This design was run with modified .lib files in place of the original ASAP7 PDK's. Gate delays, capacitances and power were changed (see the excerpt below), so these are not the results of the original ASAP7. The PDK's .lef, .gds and wire RC files are unchanged.

===== src/rtl/probe_capture_buf.sv =====
// Circular capture RAM with write/read pointers and fill count.
// A push into a full buffer overwrites the oldest entry and drags the read pointer along.
module probe_capture_buf #(
  parameter int unsigned DEPTH  = 16,
  parameter int unsigned DATA_W = 8
) (
  input  logic                         clk_i,
  input  logic                         rst_ni,
  input  logic                         clear_i,
  input  logic                         push_i,
  input  logic                         pop_i,
  input  logic [DATA_W-1:0]            wdata_i,
  output logic [DATA_W-1:0]            rdata_o,
  output logic [$clog2(DEPTH+1)-1:0]   count_o,
  output logic                         empty_o
);

  localparam int unsigned PTR_W = $clog2(DEPTH);
  localparam int unsigned CNT_W = $clog2(DEPTH + 1);

  logic [DATA_W-1:0] mem_q [DEPTH];
  logic [PTR_W-1:0]  wr_q, wr_d, rd_q, rd_d;
  logic [CNT_W-1:0]  count_q, count_d;
  logic              full;

  assign full = (count_q == CNT_W'(DEPTH));

  always_comb begin
    wr_d    = wr_q;
    rd_d    = rd_q;
    count_d = count_q;
    if (clear_i) begin
      wr_d    = '0;
      rd_d    = '0;
      count_d = '0;
    end else begin
      if (push_i) begin
        wr_d = wr_q + 1'b1;
      end
      if (pop_i || (push_i && full)) begin
        rd_d = rd_q + 1'b1;
      end
      case ({push_i, pop_i})
        2'b10:   count_d = full ? count_q : count_q + 1'b1;
        2'b01:   count_d = count_q - 1'b1;
        default: count_d = count_q;
      endcase
    end
  end

  always_ff @(posedge clk_i) begin
    if (!rst_ni) begin
      wr_q    <= '0;
      rd_q    <= '0;
      count_q <= '0;
    end else begin
      wr_q    <= wr_d;
      rd_q    <= rd_d;
      count_q <= count_d;
    end
  end

  always_ff @(posedge clk_i) begin
    if (push_i && !clear_i) begin
      mem_q[wr_q] <= wdata_i;
    end
  end

  assign rdata_o = mem_q[rd_q];
  assign count_o = count_q;
  assign empty_o = (count_q == '0);

endmodule


===== config.mk =====
export PLATFORM = asap7
export DESIGN_NAME = probe_capture_buf
export DESIGN_NICKNAME = d
export VERILOG_FILES = /design/src/rtl/probe_capture_buf.sv
export SDC_FILE = /design/constraint.sdc
export NUM_CORES = 1
export LEC_CHECK = 0
export BUFFER_PORTS_ARGS = -buffer_cell BUFx2_ASAP7_75t_R
export CAP_MARGIN = 15
export CORE_MARGIN = 0.5
export CORE_UTILIZATION = 47
export CORNER = WC
export CTS_CLUSTER_DIAMETER = 10
export DETAILED_ROUTE_END_ITERATION = 16
export PLACE_DENSITY = 0.78
export SLEW_MARGIN = 15
export SYNTH_ARGS = -nofsm -noshare
export SYNTH_HDL_FRONTEND = slang
export SYNTH_SLANG_ARGS = --single-unit
export WC_NLDM_LIB_FILES = /design/modified/asap7sc7p5t_AO_RVT_SS_nldm_211120.lib /design/modified/asap7sc7p5t_INVBUF_RVT_SS_nldm_220122.lib /design/modified/asap7sc7p5t_OA_RVT_SS_nldm_211120.lib /design/modified/asap7sc7p5t_SIMPLE_RVT_SS_nldm_211120.lib /design/modified/asap7sc7p5t_SEQ_RVT_SS_nldm_220123.lib

===== constraint.sdc =====
# times in ps, capacitances in fF
create_clock -name clk_i -period 380 [get_ports clk_i]
set_input_delay 38 -clock clk_i [delete_from_list [all_inputs] [get_ports clk_i]]
set_output_delay 38 -clock clk_i [all_outputs]
set_load 0.5 [all_outputs]

===== asap7_excerpts/config.mk =====
# Some lines of asap7/config.mk
# The design's config.mk overrides what is set with ?=.
export DONT_USE_CELLS          = *x1p*_ASAP7* *xp*_ASAP7*
export DONT_USE_CELLS          += SDF* ICG*
export IO_PLACER_H             ?= M4
export IO_PLACER_V             ?= M5
export PLACE_DENSITY ?= 0.60
export MIN_ROUTING_LAYER       ?= M2
export MIN_CLK_ROUTING_LAYER   ?= M4
export MAX_ROUTING_LAYER       ?= M7

===== asap7_excerpts/tech.lef =====
# Some lines of asap7/lef/asap7_tech_1x_201209.lef
LAYER M1
  TYPE ROUTING ;
  DIRECTION VERTICAL ;
  PITCH 0.036 ;
  WIDTH 0.018 ;
END M1
LAYER M2
  TYPE ROUTING ;
  DIRECTION HORIZONTAL ;
  WIDTH 0.018 ;
  PITCH 0.045 0.036 ;
END M2
LAYER M3
  TYPE ROUTING ;
  DIRECTION VERTICAL ;
  PITCH 0.036 ;
  WIDTH 0.018 ;
END M3
LAYER M4
  TYPE ROUTING ;
  DIRECTION HORIZONTAL ;
  PITCH 0.048 ;
  WIDTH 0.024 ;
END M4
LAYER M5
  TYPE ROUTING ;
  DIRECTION VERTICAL ;
  PITCH 0.048 ;
  WIDTH 0.024 ;
END M5
LAYER M6
  TYPE ROUTING ;
  DIRECTION HORIZONTAL ;
  PITCH 0.064 ;
  WIDTH 0.032 ;
END M6
LAYER M7
  TYPE ROUTING ;
  DIRECTION VERTICAL ;
  PITCH 0.064 ;
  WIDTH 0.032 ;
  TYPE ROUTING ;
  DIRECTION VERTICAL ;
END M7
# Some lines of asap7/lef/asap7sc7p5t_28_R_1x_220121a.lef
SITE asap7sc7p5t
  CLASS CORE ;
  SIZE 0.054 BY 0.270 ;
END asap7sc7p5t

===== asap7_excerpts/setRC.tcl =====
# Some lines of asap7/setRC.tcl
# Resistance in kohm and capacitance in fF, per um of wire. Final timing uses extracted values instead.
set_layer_rc -layer M2 -resistance 4.62311E-02 -capacitance 1.84542E-01
set_layer_rc -layer M3 -resistance 3.63251E-02 -capacitance 1.53955E-01
set_layer_rc -layer M4 -resistance 2.03083E-02 -capacitance 1.89434E-01
set_layer_rc -layer M5 -resistance 1.93005E-02 -capacitance 1.71593E-01
set_layer_rc -layer M6 -resistance 1.18619E-02 -capacitance 1.76146E-01
set_layer_rc -layer M7 -resistance 1.25311E-02 -capacitance 1.47030E-01
set_wire_rc -signal -resistance 3.23151E-02 -capacitance 1.73323E-01
set_wire_rc -clock -resistance 5.13971E-02 -capacitance 1.44549E-01

===== asap7_excerpts/modified/cells.lib =====
/* modified .lib (not the original values) */
/* Excerpt of the modified library that the flow read. Cells: for some kinds of gate, the type with
   the most instances after synthesis of the first run. It also covers part of the worst setup path
   after layout of the first run. Some of that path's arcs have their delay table, with only the
   index points near the path's slews and loads. Where several tables fit an arc's edges, the
   slowest sets its delay; tables that set no delay on this path are left out. Further tables are
   examples, with their first few index points only. All files have the units and conditions of the
   first. Everything else is left out. */
/* /design/modified/asap7sc7p5t_AO_RVT_SS_nldm_211120.lib (modified) */
library (asap7sc7p5t_AO_RVT_SS_nldm_211120) {
  delay_model : table_lookup;
  capacitive_load_unit (1,ff);
  leakage_power_unit : "1pW";
  time_unit : "1ps";
  voltage_unit : "1V";
  nom_voltage : 0.63;
  lu_table_template (delay_template_7x7_x1) {
    variable_1 : input_net_transition;
    variable_2 : total_output_net_capacitance;
  }
  cell (AO21x1_ASAP7_75t_R) {
    area : 0.08748;
    leakage_power () {
      value : 925.431;
    }
    pin (Y) {
      direction : output;
      function : "(A1 * A2) + (B)";
      timing () {
        related_pin : "B";
        timing_sense : positive_unate;
        timing_type : combinational;
        when : "(!A1 * A2)";
        cell_fall (delay_template_7x7_x1) {
          index_1 ("5, 10, 20");
          index_2 ("0.72, 1.44");
          values ( \
            "18.7763, 21.557", \
            "19.5339, 22.3069", \
            "20.9404, 23.7203" \
          );
        }
      }
    }
    pin (A1) {
      direction : input;
      capacitance : 0.571102;
    }
    pin (A2) {
      direction : input;
      capacitance : 0.58636;
    }
    pin (B) {
      direction : input;
      capacitance : 0.587347;
    }
  }
}
/* /design/modified/asap7sc7p5t_INVBUF_RVT_SS_nldm_220122.lib (modified) */
library (asap7sc7p5t_INVBUF_RVT_SS_nldm_211120) {
  lu_table_template (delay_template_7x7_x1) {
    variable_1 : input_net_transition;
    variable_2 : total_output_net_capacitance;
  }
  cell (BUFx2_ASAP7_75t_R) {
    area : 0.0729;
    leakage_power () {
      value : 1753.89;
    }
    pin (Y) {
      direction : output;
      function : "A";
      timing () {
        related_pin : "A";
        timing_sense : positive_unate;
        timing_type : combinational;
        cell_fall (delay_template_7x7_x1) {
          index_1 ("10, 20");
          index_2 ("1.44, 2.88");
          values ( \
            "32.2764, 37.3718", \
            "36.2542, 41.3677" \
          );
        }
      }
    }
    pin (A) {
      direction : input;
      capacitance : 0.521695;
    }
  }
  cell (INVx1_ASAP7_75t_R) {
    area : 0.04374;
    leakage_power () {
      value : 487.939;
    }
    pin (Y) {
      direction : output;
      function : "!A";
      timing () {
        related_pin : "A";
        timing_sense : negative_unate;
        timing_type : combinational;
        cell_rise (delay_template_7x7_x1) {
          index_1 ("5, 10, 20");
          index_2 ("0.72, 1.44");
          values ( \
            "7.2533, 10.675", \
            "8.54502, 11.9903", \
            "11.1033, 14.621" \
          );
        }
      }
    }
    pin (A) {
      direction : input;
      capacitance : 0.659793;
    }
  }
}
/* /design/modified/asap7sc7p5t_OA_RVT_SS_nldm_211120.lib (modified) */
library (asap7sc7p5t_OA_RVT_SS_nldm_211120) {
  lu_table_template (delay_template_7x7_x1) {
    variable_1 : input_net_transition;
    variable_2 : total_output_net_capacitance;
  }
  power_lut_template (power_template_7x7_x1) {
    variable_1 : input_transition_time;
    variable_2 : total_output_net_capacitance;
  }
  cell (OA211x2_ASAP7_75t_R) {
    area : 0.11664;
    pin (Y) {
      direction : output;
      function : "(A1 * B * C) + (A2 * B * C)";
      timing () {
        related_pin : "A2";
        timing_sense : positive_unate;
        timing_type : combinational;
        cell_fall (delay_template_7x7_x1) {
          index_1 ("10, 20, 40");
          index_2 ("1.44, 2.88");
          values ( \
            "47.0061, 52.7549", \
            "49.3056, 55.0408", \
            "54.7547, 60.4894" \
          );
        }
      }
    }
    pin (A1) {
      direction : input;
      capacitance : 0.533971;
    }
    pin (A2) {
      direction : input;
      capacitance : 0.568056;
    }
    pin (B) {
      direction : input;
      capacitance : 0.430632;
    }
    pin (C) {
      direction : input;
      capacitance : 0.442684;
    }
  }
  cell (OA21x2_ASAP7_75t_R) {
    area : 0.10206;
    leakage_power () {
      value : 1871.76;
    }
    pin (Y) {
      direction : output;
      function : "(A1 * B) + (A2 * B)";
      internal_power () {
        related_pin : "B";
        when : "(!A1 * A2)";
        rise_power (power_template_7x7_x1) {
          index_1 ("5, 10");
          index_2 ("1.44, 2.88");
          values ( \
            "0.100487, 0.104902", \
            "0.0990814, 0.10334" \
          );
        }
      }
    }
    pin (A1) {
      direction : input;
      capacitance : 0.605346;
    }
    pin (A2) {
      direction : input;
      capacitance : 0.64065;
    }
    pin (B) {
      direction : input;
      capacitance : 0.627297;
    }
  }
}
/* /design/modified/asap7sc7p5t_SIMPLE_RVT_SS_nldm_211120.lib (modified) */
library (asap7sc7p5t_SIMPLE_RVT_SS_nldm_211120) {
  lu_table_template (delay_template_7x7_x1) {
    variable_1 : input_net_transition;
    variable_2 : total_output_net_capacitance;
  }
  power_lut_template (power_template_7x7_x1) {
    variable_1 : input_transition_time;
    variable_2 : total_output_net_capacitance;
  }
  cell (AND3x1_ASAP7_75t_R) {
    area : 0.08748;
    leakage_power () {
      value : 1206.24;
    }
    pin (Y) {
      direction : output;
      function : "(A * B * C)";
      timing () {
        related_pin : "C";
        timing_sense : positive_unate;
        timing_type : combinational;
        cell_fall (delay_template_7x7_x1) {
          index_1 ("10, 20, 40");
          index_2 ("0.72, 1.44");
          values ( \
            "22.7197, 26.5857", \
            "26.1799, 30.0402", \
            "32.3821, 36.2718" \
          );
        }
      }
    }
    pin (A) {
      direction : input;
      capacitance : 0.619995;
    }
    pin (B) {
      direction : input;
      capacitance : 0.57758;
    }
    pin (C) {
      direction : input;
      capacitance : 0.576688;
    }
  }
  cell (FAx1_ASAP7_75t_R) {
    area : 0.20412;
    leakage_power () {
      value : 2960.29;
    }
    pin (CON) {
      direction : output;
      function : "(!A * !B) + (!A * !CI) + (!B * !CI)";
      timing () {
        related_pin : "A";
        timing_sense : negative_unate;
        timing_type : combinational;
        cell_rise (delay_template_7x7_x1) {
          index_1 ("5, 10");
          index_2 ("0.72, 1.44");
          values ( \
            "21.1876, 27.9657", \
            "22.4252, 29.2241" \
          );
        }
      }
    }
    pin (SN) {
      direction : output;
      function : "(A * B * !CI) + (A * !B * CI) + (!A * B * CI) + (!A * !B * !CI)";
    }
    pin (A) {
      direction : input;
      capacitance : 1.86638;
    }
    pin (B) {
      direction : input;
      capacitance : 2.04214;
    }
    pin (CI) {
      direction : input;
      capacitance : 1.54967;
    }
  }
  cell (NAND2x1_ASAP7_75t_R) {
    area : 0.08748;
    leakage_power () {
      value : 571.144;
    }
    pin (Y) {
      direction : output;
      function : "(!A) + (!B)";
      timing () {
        related_pin : "A";
        timing_sense : negative_unate;
        timing_type : combinational;
        cell_rise (delay_template_7x7_x1) {
          index_1 ("5, 10");
          index_2 ("0.72, 1.44");
          values ( \
            "9.35964, 12.3275", \
            "10.3877, 13.381" \
          );
        }
      }
      internal_power () {
        related_pin : "B";
        rise_power (power_template_7x7_x1) {
          index_1 ("5, 10");
          index_2 ("0.72, 1.44, 2.88");
          values ( \
            "0.125416, 0.129338, 0.132192", \
            "0.120265, 0.125177, 0.128579" \
          );
        }
      }
    }
    pin (A) {
      direction : input;
      capacitance : 1.13763;
    }
    pin (B) {
      direction : input;
      capacitance : 1.13707;
    }
  }
  cell (NOR2x1_ASAP7_75t_R) {
    area : 0.08748;
    leakage_power () {
      value : 1352.53;
    }
    pin (Y) {
      direction : output;
      function : "(!A * !B)";
      timing () {
        related_pin : "A";
        timing_sense : negative_unate;
        timing_type : combinational;
        cell_rise (delay_template_7x7_x1) {
          index_1 ("5, 10, 20");
          index_2 ("0.72, 1.44");
          values ( \
            "11.2952, 15.0618", \
            "12.6172, 16.4117", \
            "14.9058, 18.7287" \
          );
        }
      }
    }
    pin (A) {
      direction : input;
      capacitance : 1.10944;
    }
    pin (B) {
      direction : input;
      capacitance : 1.12767;
    }
  }
  cell (OR3x1_ASAP7_75t_R) {
    area : 0.08748;
    leakage_power () {
      value : 889.288;
    }
    pin (Y) {
      direction : output;
      function : "(A) + (B) + (C)";
      timing () {
        related_pin : "B";
        timing_sense : positive_unate;
        timing_type : combinational;
        cell_fall (delay_template_7x7_x1) {
          index_1 ("10, 20");
          index_2 ("0.72, 1.44");
          values ( \
            "42.6472, 48.0514", \
            "44.707, 50.1166" \
          );
        }
      }
    }
    pin (A) {
      direction : input;
      capacitance : 0.455819;
    }
    pin (B) {
      direction : input;
      capacitance : 0.424049;
    }
    pin (C) {
      direction : input;
      capacitance : 0.424482;
    }
  }
  cell (XNOR2x2_ASAP7_75t_R) {
    area : 0.16038;
    leakage_power () {
      value : 2066.37;
    }
    pin (Y) {
      direction : output;
      function : "(A * B) + (!A * !B)";
      timing () {
        related_pin : "A";
        timing_sense : positive_unate;
        timing_type : combinational;
        when : "B";
        cell_rise (delay_template_7x7_x1) {
          index_1 ("5, 10, 20");
          index_2 ("1.44, 2.88");
          values ( \
            "34.1595, 40.4636", \
            "35.5771, 41.8835", \
            "38.3712, 44.666" \
          );
        }
      }
    }
    pin (A) {
      direction : input;
      capacitance : 0.739797;
    }
    pin (B) {
      direction : input;
      capacitance : 0.704209;
    }
  }
}
/* /design/modified/asap7sc7p5t_SEQ_RVT_SS_nldm_220123.lib (modified) */
library (asap7sc7p5t_SEQ_RVT_SS_nldm_220123) {
  lu_table_template (delay_template_7x7) {
    variable_1 : input_net_transition;
    variable_2 : total_output_net_capacitance;
  }
  power_lut_template (passive_power_template_7x1) {
    variable_1 : input_transition_time;
  }
  cell (DFFHQNx1_ASAP7_75t_R) {
    area : 0.2916;
    leakage_power () {
      value : 2550.07;
    }
    pin (QN) {
      direction : output;
      function : "IQN";
    }
    pin (CLK) {
      direction : input;
      capacitance : 0.366243;
      internal_power () {
        when : "(!D * !QN)";
        fall_power (passive_power_template_7x1) {
          index_1 ("5, 10, 20");
          values ( \
            "0.455815, 0.453691, 0.449553" \
          );
        }
      }
    }
    pin (D) {
      direction : input;
      capacitance : 0.430275;
    }
    ff (IQN,IQNN) {
      clocked_on : "CLK";
      next_state : "!D";
    }
  }
  cell (DFFHQNx3_ASAP7_75t_R) {
    area : 0.32076;
    pin (QN) {
      direction : output;
      function : "IQN";
      timing () {
        related_pin : "CLK";
        timing_sense : non_unate;
        timing_type : rising_edge;
        cell_fall (delay_template_7x7) {
          index_1 ("20, 40");
          index_2 ("2.88, 5.76, 11.52");
          values ( \
            "71.1004, 78.8194, 90.3098", \
            "75.4094, 83.1209, 94.6089" \
          );
        }
      }
    }
    pin (CLK) {
      direction : input;
      capacitance : 0.366929;
    }
    pin (D) {
      direction : input;
      capacitance : 0.430533;
    }
    ff (IQN,IQNN) {
      clocked_on : "CLK";
      next_state : "!D";
    }
  }
}

# results with the modified .lib
After elaboration in Yosys (flattened, before gate mapping). Memory sizes are Yosys's and may differ from the RTL's. A register that Yosys moved wholly into a read port is not among the register bits. Index checks and enable logic that the tools add are counted.

Flip-flop bits (word level): 13. Memory bits (writable): 128. Input port bits: 13. Output and inout bits: 14. Logic and storage cells: 27. Memories: 1.

Add/sub/neg operators: 4. Eq/ne operators: 4. Multiplexer cells: 6. Bitwise operators: 1. Reductions and logical operators: 8.

Memory list: mem_q (depth 16, bits a word 8, rd ports 1, clocked after Yosys merged registers in 1, wr ports 1, line 21) `logic [DATA_W-1:0] mem_q [DEPTH];`.

Operator list (count): $pmux 5 s2 (1); $add 4x1->4 const B (2); $mux 4 (2); $add 5x1->5 const B (1); $eq 5x5->1 const B (1); $logic_not 5->1 (1); $mux 5 (1); $sub 5x1->5 const B (1); $eq 2x1->1 const B (1); $eq 2x2->1 const B (1); $logic_and 1x1->1 (2); $mux 1 (2); $ne 2x2->1 const B (1); $reduce_and 2->1 (1); $reduce_bool 2->1 (1); $reduce_or 2->1 (1); $logic_not 1->1 (1); $logic_or 1x1->1 (1); $not 1->1 (1).

Logic depth before layout (Yosys ltp). Gate-level depths: netlist of the first run.

Word-level depth: 5. Depth in mapped cells: 9. Mapped depth without buffers: 8.

Worst setup path after synthesis of the first run. Ideal clock, no wire load.

Kind: reg-to-output. Start: register (tool-made name). End: output rdata_o[1]. Data arrival time: 334.6 ps. Required time: 342.0 ps. Slack: 7.4 ps. Cell stages (with the launch flop): 8. Path buffers: 2. Path through: DFFHQNx1 > BUFx2 > BUFx2 > NAND2x1 > OA211x2 > OR3x1 > AND3x1 > AO21x1.

RTL lines: to (decl) (line 13) `output logic [DATA_W-1:0] rdata_o,`.

The excerpt's cells in the synthesized netlist of the first run.
Instances and area: NAND2x1 (count 169, total area 14.784 µm²); DFFHQNx1 (count 145, total area 42.282 µm²); OA21x2 (count 113, total area 11.533 µm²); INVx1 (count 76, total area 3.324 µm²); OA211x2 (count 59, total area 6.882 µm²); BUFx2 (count 56, total area 4.082 µm²); AO21x1 (count 52, total area 4.549 µm²); NOR2x1 (count 28, total area 2.449 µm²); OR3x1 (count 28, total area 2.449 µm²); AND3x1 (count 17, total area 1.487 µm²); XNOR2x2 (count 6, total area 0.962 µm²); FAx1 (count 1, total area 0.204 µm²); other types (17) (count 62, total area 7.494 µm²); total (count 812, total area 102.483 µm²).

Cell delays on the worst setup path of the routed design of the first run. Loads are pin plus wire capacitance. Wire resistance can move a delay away from a plain table lookup.

Kind: reg-to-output. Launch clock arrival: 138.6 ps.

Arcs: DFFHQNx3 (timing arc CLK -> QN, edges rise -> fall, wire delay to the input 0.0 ps, slew at the input 23.7 ps, output load 3.66 fF, cell delay 73.9 ps); BUFx6f (timing arc A -> Y, edges fall -> fall, wire delay to the input 0.3 ps, slew at the input 34.6 ps, output load 7.35 fF, cell delay 41.7 ps); BUFx12f (timing arc A -> Y, edges fall -> fall, wire delay to the input 2.6 ps, slew at the input 24.7 ps, output load 14.37 fF, cell delay 38.4 ps); OA211x2 (timing arc A2 -> Y, edges fall -> fall, wire delay to the input 2.0 ps, slew at the input 24.5 ps, output load 0.46 fF, cell delay 46.6 ps); OR3x1 (timing arc B -> Y, edges fall -> fall, wire delay to the input 0.0 ps, slew at the input 18.2 ps, output load 1.28 fF, cell delay 48.5 ps); AND3x1 (timing arc C -> Y, edges fall -> fall, wire delay to the input 0.2 ps, slew at the input 25.1 ps, output load 0.64 fF, cell delay 27.3 ps); AO21x1 (timing arc B -> Y, edges fall -> fall, wire delay to the input 0.0 ps, slew at the input 12.5 ps, output load 0.74 fF, cell delay 20.0 ps); BUFx2 (timing arc A -> Y, edges fall -> fall, wire delay to the input 0.1 ps, slew at the input 10.0 ps, output load 0.65 fF, cell delay 29.5 ps).

Data arrival time: 469.6 ps. Required time: 342.0 ps. Slack: -127.6 ps.

# results with the modified .lib
==> results of run 1 <==
## cell usage after synthesis (all sizes together), types with 2 or more instances
cell type  count  share of area, %
OR4            5              0.50
AND4           2              0.20
AO21          52               4.4
DFFHQN       145                41
NAND2        169                14
OR2            8              0.68
OA211         59               6.7
AND3          17               1.5
INV           77               3.4
OA21         113                11
OR3           28               2.4
AND2          10              0.85
NOR2          28               2.4
OR5            5              0.57
OAI21         11               1.3
BUF           70               6.2
XNOR2          6              0.94
## routing by layer
metal	track usage (%)	part of all wire, %	vias to the layer above	wire length [um]
M1	-	-	2757	-
M2	22.70	40	3677	764
M3	19.71	50	310	948
M4	2.270	8.1	32	153
M5	2.203	1.6	0	30
M6	0	0	0	0
M7	0	0	-	0
## cell usage in the layout (no fill, tap or decap), types with 2 or more instances in the layout
cell type,netlist,layout
OR4x1,5,5
OR3x1,28,28
AND2x2,10,10
OR5x1,5,5
BUFx3,2,16
BUFx6f,4,18
OA211x2,59,59
OAI21x1,11,11
NAND2x1,169,169
OR2x2,8,8
DFFHQNx1,145,143
OA21x2,113,113
INVx1,76,76
INVx3,0,2
BUFx2,56,55
AND3x1,17,17
AO21x1,52,52
NOR2x1,28,28
BUFx10,0,16
XNOR2x2,6,6
BUFx12f,4,9
INVx2,0,5
AND4x1,2,2
## cell type report
cell class | count | area, um2 | area share [%]
clock buffers | 24 | 4.593 | 4.043
clock inverters | 8 | 0.5249 | 0.4620
inverters | 77 | 3.441 | 3.029
multi-input cells | 520 | 50.40 | 44.37
flip-flops and latches | 145 | 42.33 | 37.26
well taps | 108 | 3.149 | 2.772
repair buffers | 91 | 9.171 | 8.072
## cells by family (layout without fill, tap and decap cells)
kind of cell	Yosys count	count (layout)	share of synthesized area [%]
adder cells (fa/ha/maj)	1	1	0.1992
AO/OA/AOI/OAI	239	239	24.31
buffers and inverters	147	200	9.560
AND/OR/NAND/NOR	274	274	23.73
flip-flops	145	145	41.26
XOR/XNOR	6	6	0.9390
## worst register-to-register path, stage delays in order (launching register included)
cell	delay, ps
DFFHQNx1	84
INVx1	33
OR5x1	65
BUFx3	67
NAND2x1	27
OA21x2	30
## repair_timing
item | CTS | global route
setup endpoints to repair | 9 | 8
pin swaps | 3 | 4
cloned | 0 | 0
hold buffers | 21 | 3
endpoints found under the hold margin | 143 | 4
gates resized for setup | 21 | 1
setup buffers | 5 | 0
## state kept, by name, indices dropped and copies added (netlist names), named ones only
register  count
count_o       5
mem_q       128
rd_q          4
wr_q          4
## per-stage QoR
stage	cell area, um2	utilization, %	cells	TNS (ps)
6_report	113.6	53.05	973	-995.1
5_1_grt	113.6	53.05	973	-1119
2_1_floorplan	102.5	-	812	0
3_5_place_dp	105.2	49.13	912	0
3_3_place_gp	105.2	49.13	912	0
4_1_cts	113.3	52.89	970	-993.9
## worst max-delay path by stage
stage                      end  cells past startpoint
finish              rdata_o[6]                      7
global route        rdata_o[6]                      7
CTS                 rdata_o[6]                      7
detailed placement  rdata_o[7]                      6
global placement    rdata_o[0]                      6
floorplan           rdata_o[1]                      7
## report_power, final
part           switching, uW  total (uW)  internal, uW
combinational           45.0        96.5          50.8
clock                    127         342           215
sequential              15.7         401           385
total                    188         839           650
==> metrics.txt, run 1 <==
Mapped Cells=812; post-synthesis area per instance=around 0.13 um2; Final Power=between 800 and 900 uW; worst skew pair latency=between 100 and 150 ps; clk slew on worst S/H paths=25 ps; share of layout cells above drive strength 1=between 30% and 40%; mapped cell area=just over 100 um2; ys async rst share=0%; GP Congestion=0.5571; CTS Buffer Depth=2; worst hold stages=3; dpl hpwl=1247 um; Crit path largest cell delay=around 74 ps; CP arrival=around 470 ps; Post-Syn Nets=just over 800; Synth-to-Final Area Change=10.85%; fillcell total=approximately 1,000; Rel. slew slack=between 50 and 60%; total clock sinks=145; status=finished, violations left; worst r2r src=wr_q[3]; achievable clock frequency=1970 MHz; max-cap viol count=0; vias in the first global route=between 6,000 and 7,000; worst r2r dst=mem_q[5][4]; DR vias/cell=about 7.0; Setup Skew=7.925 ps; Worst Setup End Kind=output pin; unrepaired setup endpoints after global routing=true; Final Critical Period=507.6 ps; largest net degree at the start of global routing=28; CTS Root Cell=BUFx4; total routed wirelength=~1900 um; CP cell instances=BUFx6f > BUFx12f > OA211x2 > OR3x1 > AND3x1 > AO21x1 > BUFx2; core outline area=about 210 um2; Worst Setup Path Type=flip-flop to output pin; die area=248.6 um2; post-synthesis sequential area ratio=approximately two fifths; critical path's slowest cell=DFFHQNx3; most used flip-flop cell after synthesis=DFFHQNx1; Antenna diodes=0; Buf+Inv Stages, Crit Path=3; Die Ht=15.77 um; io pins=27; Worst path top cell family by delay=buffers and inverters; worst vdd ir=0.002611 V; DP Worst Slack=12.04 ps; flops & latches, synth=roughly 150; hold endpoint=mem_q[9][5]; Worst Hold Slack=8.884 ps; WP data required=roughly 340 ps; # setup viols final=8; All-Layer GR Usage=between 9 and 10%; ANT nets after route=0; CP Launch Type=flip-flop; Starting Density=around 48%; Slew @ Worst Pin=approximately 140 ps; R2R depth=5; leakage power=~1.2 uW; Row Count=54; worst reg-to-reg setup slack=about 60 ps; DRC=0; post-synth cell types=29; NumNets Final=roughly 870; failing checks=setup timing; Final Cycle Share=133.6%; via count=6,776; Hold/Removal Path Class=input port to flip-flop; power per standard cell area=~7400 nW/um2; # port buffers=26; die width=approximately 16 um; number of CTS-inserted buffers=17; Iter 0 DRT Violations=164; pins over their slew limit=0; TritonRoute pass-1 iters=4; hold path start=wdata_i[5]; TritonCTS clock tree=done; first-pass GRT wire length=3015 um; Overflow after GRT=0; worst setup margin=-127.6 ps; critical path peak fanout=15; H-tree depth=4; WL/cell=approximately 2 um; Ys Warns=1; Hold Violations, Final=0
Note: power is estimated with default switching activity, not from simulation.
==> run 2, diff against run 1 <==
Settings changed: PLACE_DENSITY 0.78 to 0.75.
Clock period 380 ps to 570 ps, I/O delays scaled along.
# results with the modified .lib
==> metrics.txt, run 2 (synthesis gave the netlist of run 1 again) <==
Rel. slew slack=20.49% (-37 points); Slew @ Worst Pin=254.4 ps (+118.5 ps); Final Cycle Share=102.8%; CTS Buffer Depth=2 (unchanged); most common cell after layout, fill and taps aside=NAND2x1; Overflow after GRT=0 (unchanged); Worst path top cell family by delay=compound AO/OA/AOI/OAI gates; io pins=27 (unchanged); Starting Density=47.86% (unchanged); Crit path largest cell delay=92 ps (+18 ps); DRC=0 (unchanged); first-pass GRT wire length=2876 um (-4.6%); Row Count=54 (unchanged); core outline area=214.2 um2 (unchanged); max reg flops=128 (unchanged); max-cap viol count=0 (unchanged); most frequent cells in the layout=NAND2x1, DFFHQNx1, OA21x2, INVx1, OA211x2; CP cell instances=BUFx8 > OA211x2 > OR3x1 > AND3x1 > AO21x1 > BUFx2; CP Launch Type=flip-flop; GP Congestion=0.5365 (-3.7%); share of layout cells above drive strength 1=34.57% (-2.8 points); WP data required=513 ps (+171 ps); dpl hpwl=1173 um (-5.9%); CP arrival=529 ps (+59 ps); pins over their slew limit=0 (unchanged); total negative slack=-91.00 ps (+904.1 ps); DR vias/cell=7.111 (+2.1%); design area=109.4 um2 (-3.7%); die area=248.6 um2 (unchanged); Die Ht=15.77 um (unchanged); TritonCTS clock tree=done; largest net degree at the start of global routing=61 (+120%); TritonRoute pass-1 iters=4 (unchanged); Setup Skew=8.333 ps (+0.4079 ps); Iter 0 DRT Violations=149 (-9.1%); leakage power=1.096 uW (-8.2%); DP Worst Slack=123.6 ps (+111.6 ps); worst skew pair latency=138 ps (-2 ps); Worst Setup End Kind=output pin; Synth-to-Final Area Change=6.744%; Final Critical Period=slightly below 600 ps; WL/cell=1.927 um (-1.2%); worst setup margin=-15.86 ps (+111.7 ps); fillcell total=1,043 (-0.57%); clk slew on worst S/H paths=24 ps (about the same); Worst Setup Path Type=flip-flop to output pin; number of CTS-inserted buffers=17 (unchanged); placed inst area=102.4 um2 (-2.7%); total routed wirelength=1813 um (-4.4%); All-Layer GR Usage=9.143% (-0.52 points); ANT nets after route=0 (unchanged); achievable clock frequency=~1700 MHz; critical path's slowest cell=OA211x2; # setup viols final=8 (unchanged); unrepaired setup endpoints after global routing=false; Biggest register=mem_q; critical path peak fanout=60 (+45); worst vdd ir=0.001719 V (-34%); Hold Violations, Final=0 (unchanged); vias in the first global route=5,821 (-4.6%); failing checks=setup timing; Antenna diodes=0 (unchanged); # port buffers=26 (unchanged); total clock sinks=145 (unchanged); status=finished, violations left; H-tree depth=4 (unchanged); Hold/Removal Path Class=input port to flip-flop; CTS Root Cell=BUFx4; NumNets Final=834 (-3.7%); power per standard cell area=4806 nW/um2 (-35%); Core Util, Final=51.08% (-2.0 points); via count=6,691 (-1.3%); die width=15.77 um (unchanged); Buf+Inv Stages, Crit Path=2 (-1)
==> run 2: worst reg2reg max path: stages (launching register included) <==
cell	delay, ps
DFFHQNx1	62
NAND2x1	20
OR3x1	69
OR3x1	80
BUFx6f	52
BUFx4f	45
NAND2x1	15
OA21x2	28
==> run 2: per-stage QoR <==
stage          total power (uW)  hold slack (ps)  cells
6_report                  525.7            5.674    941
5_1_grt                   539.5            2.110    941
4_1_cts                   526.0            4.425    928
3_5_place_dp              331.5            64.93    887
3_3_place_gp              331.0            64.93    884
2_1_floorplan             321.3            63.64    812
==> run 2: layout make-up <==
cell class / instances / area, um2 / share of cell area [%]
Clock buffer: 20 / 3.732 / 3.412
Clock inverter: 12 / 0.6561 / 0.5998
Inverter: 77 / 3.455 / 3.159
Multi-Input combinational cell: 520 / 50.40 / 46.07
Sequential cell: 145 / 42.33 / 38.69
Tap cell: 108 / 3.149 / 2.879
Timing Repair Buffer: 59 / 5.672 / 5.185
==> run 2: metal layers <==
metal	global-route usage (%)	wire [um]	up-vias
M7	0	0	-
M6	0	0	0
M5	1.789	26	0
M4	2.254	134	29
M3	17.57	871	297
M2	22.97	780	3672
M1	-	-	2693
==> run 2: path summary, 6_finish.rpt <==
path | from | to | slack (ps) | cells after the start
setup / recovery | flip-flop | rdata_o[4] | -16 | 6
hold / removal | rst_ni | wr_q[3] | 6 | 3
setup reg to reg | wr_q[0] | mem_q[10][2] | 182 | 7
hold reg to reg | mem_q[10][5] | mem_q[10][5] | 65 | 2
==> run 2: power breakdown <==
part | total, uW | switching (uW) | internal [uW]
sequential | 268 | 10.8 | 256
clock | 199 | 80.2 | 119
combinational | 58.8 | 28.7 | 29.5
total | 526 | 120 | 405
==> run 2: repair_timing <==
item / 4_1_cts / 5_1_grt
endpoints found under the hold margin: 25 / 0
setup buffers: 0 / 1
gates resized for setup: 4 / 5
hold buffers: 9 / 0
endpoints found under the setup margin: 8 / 8
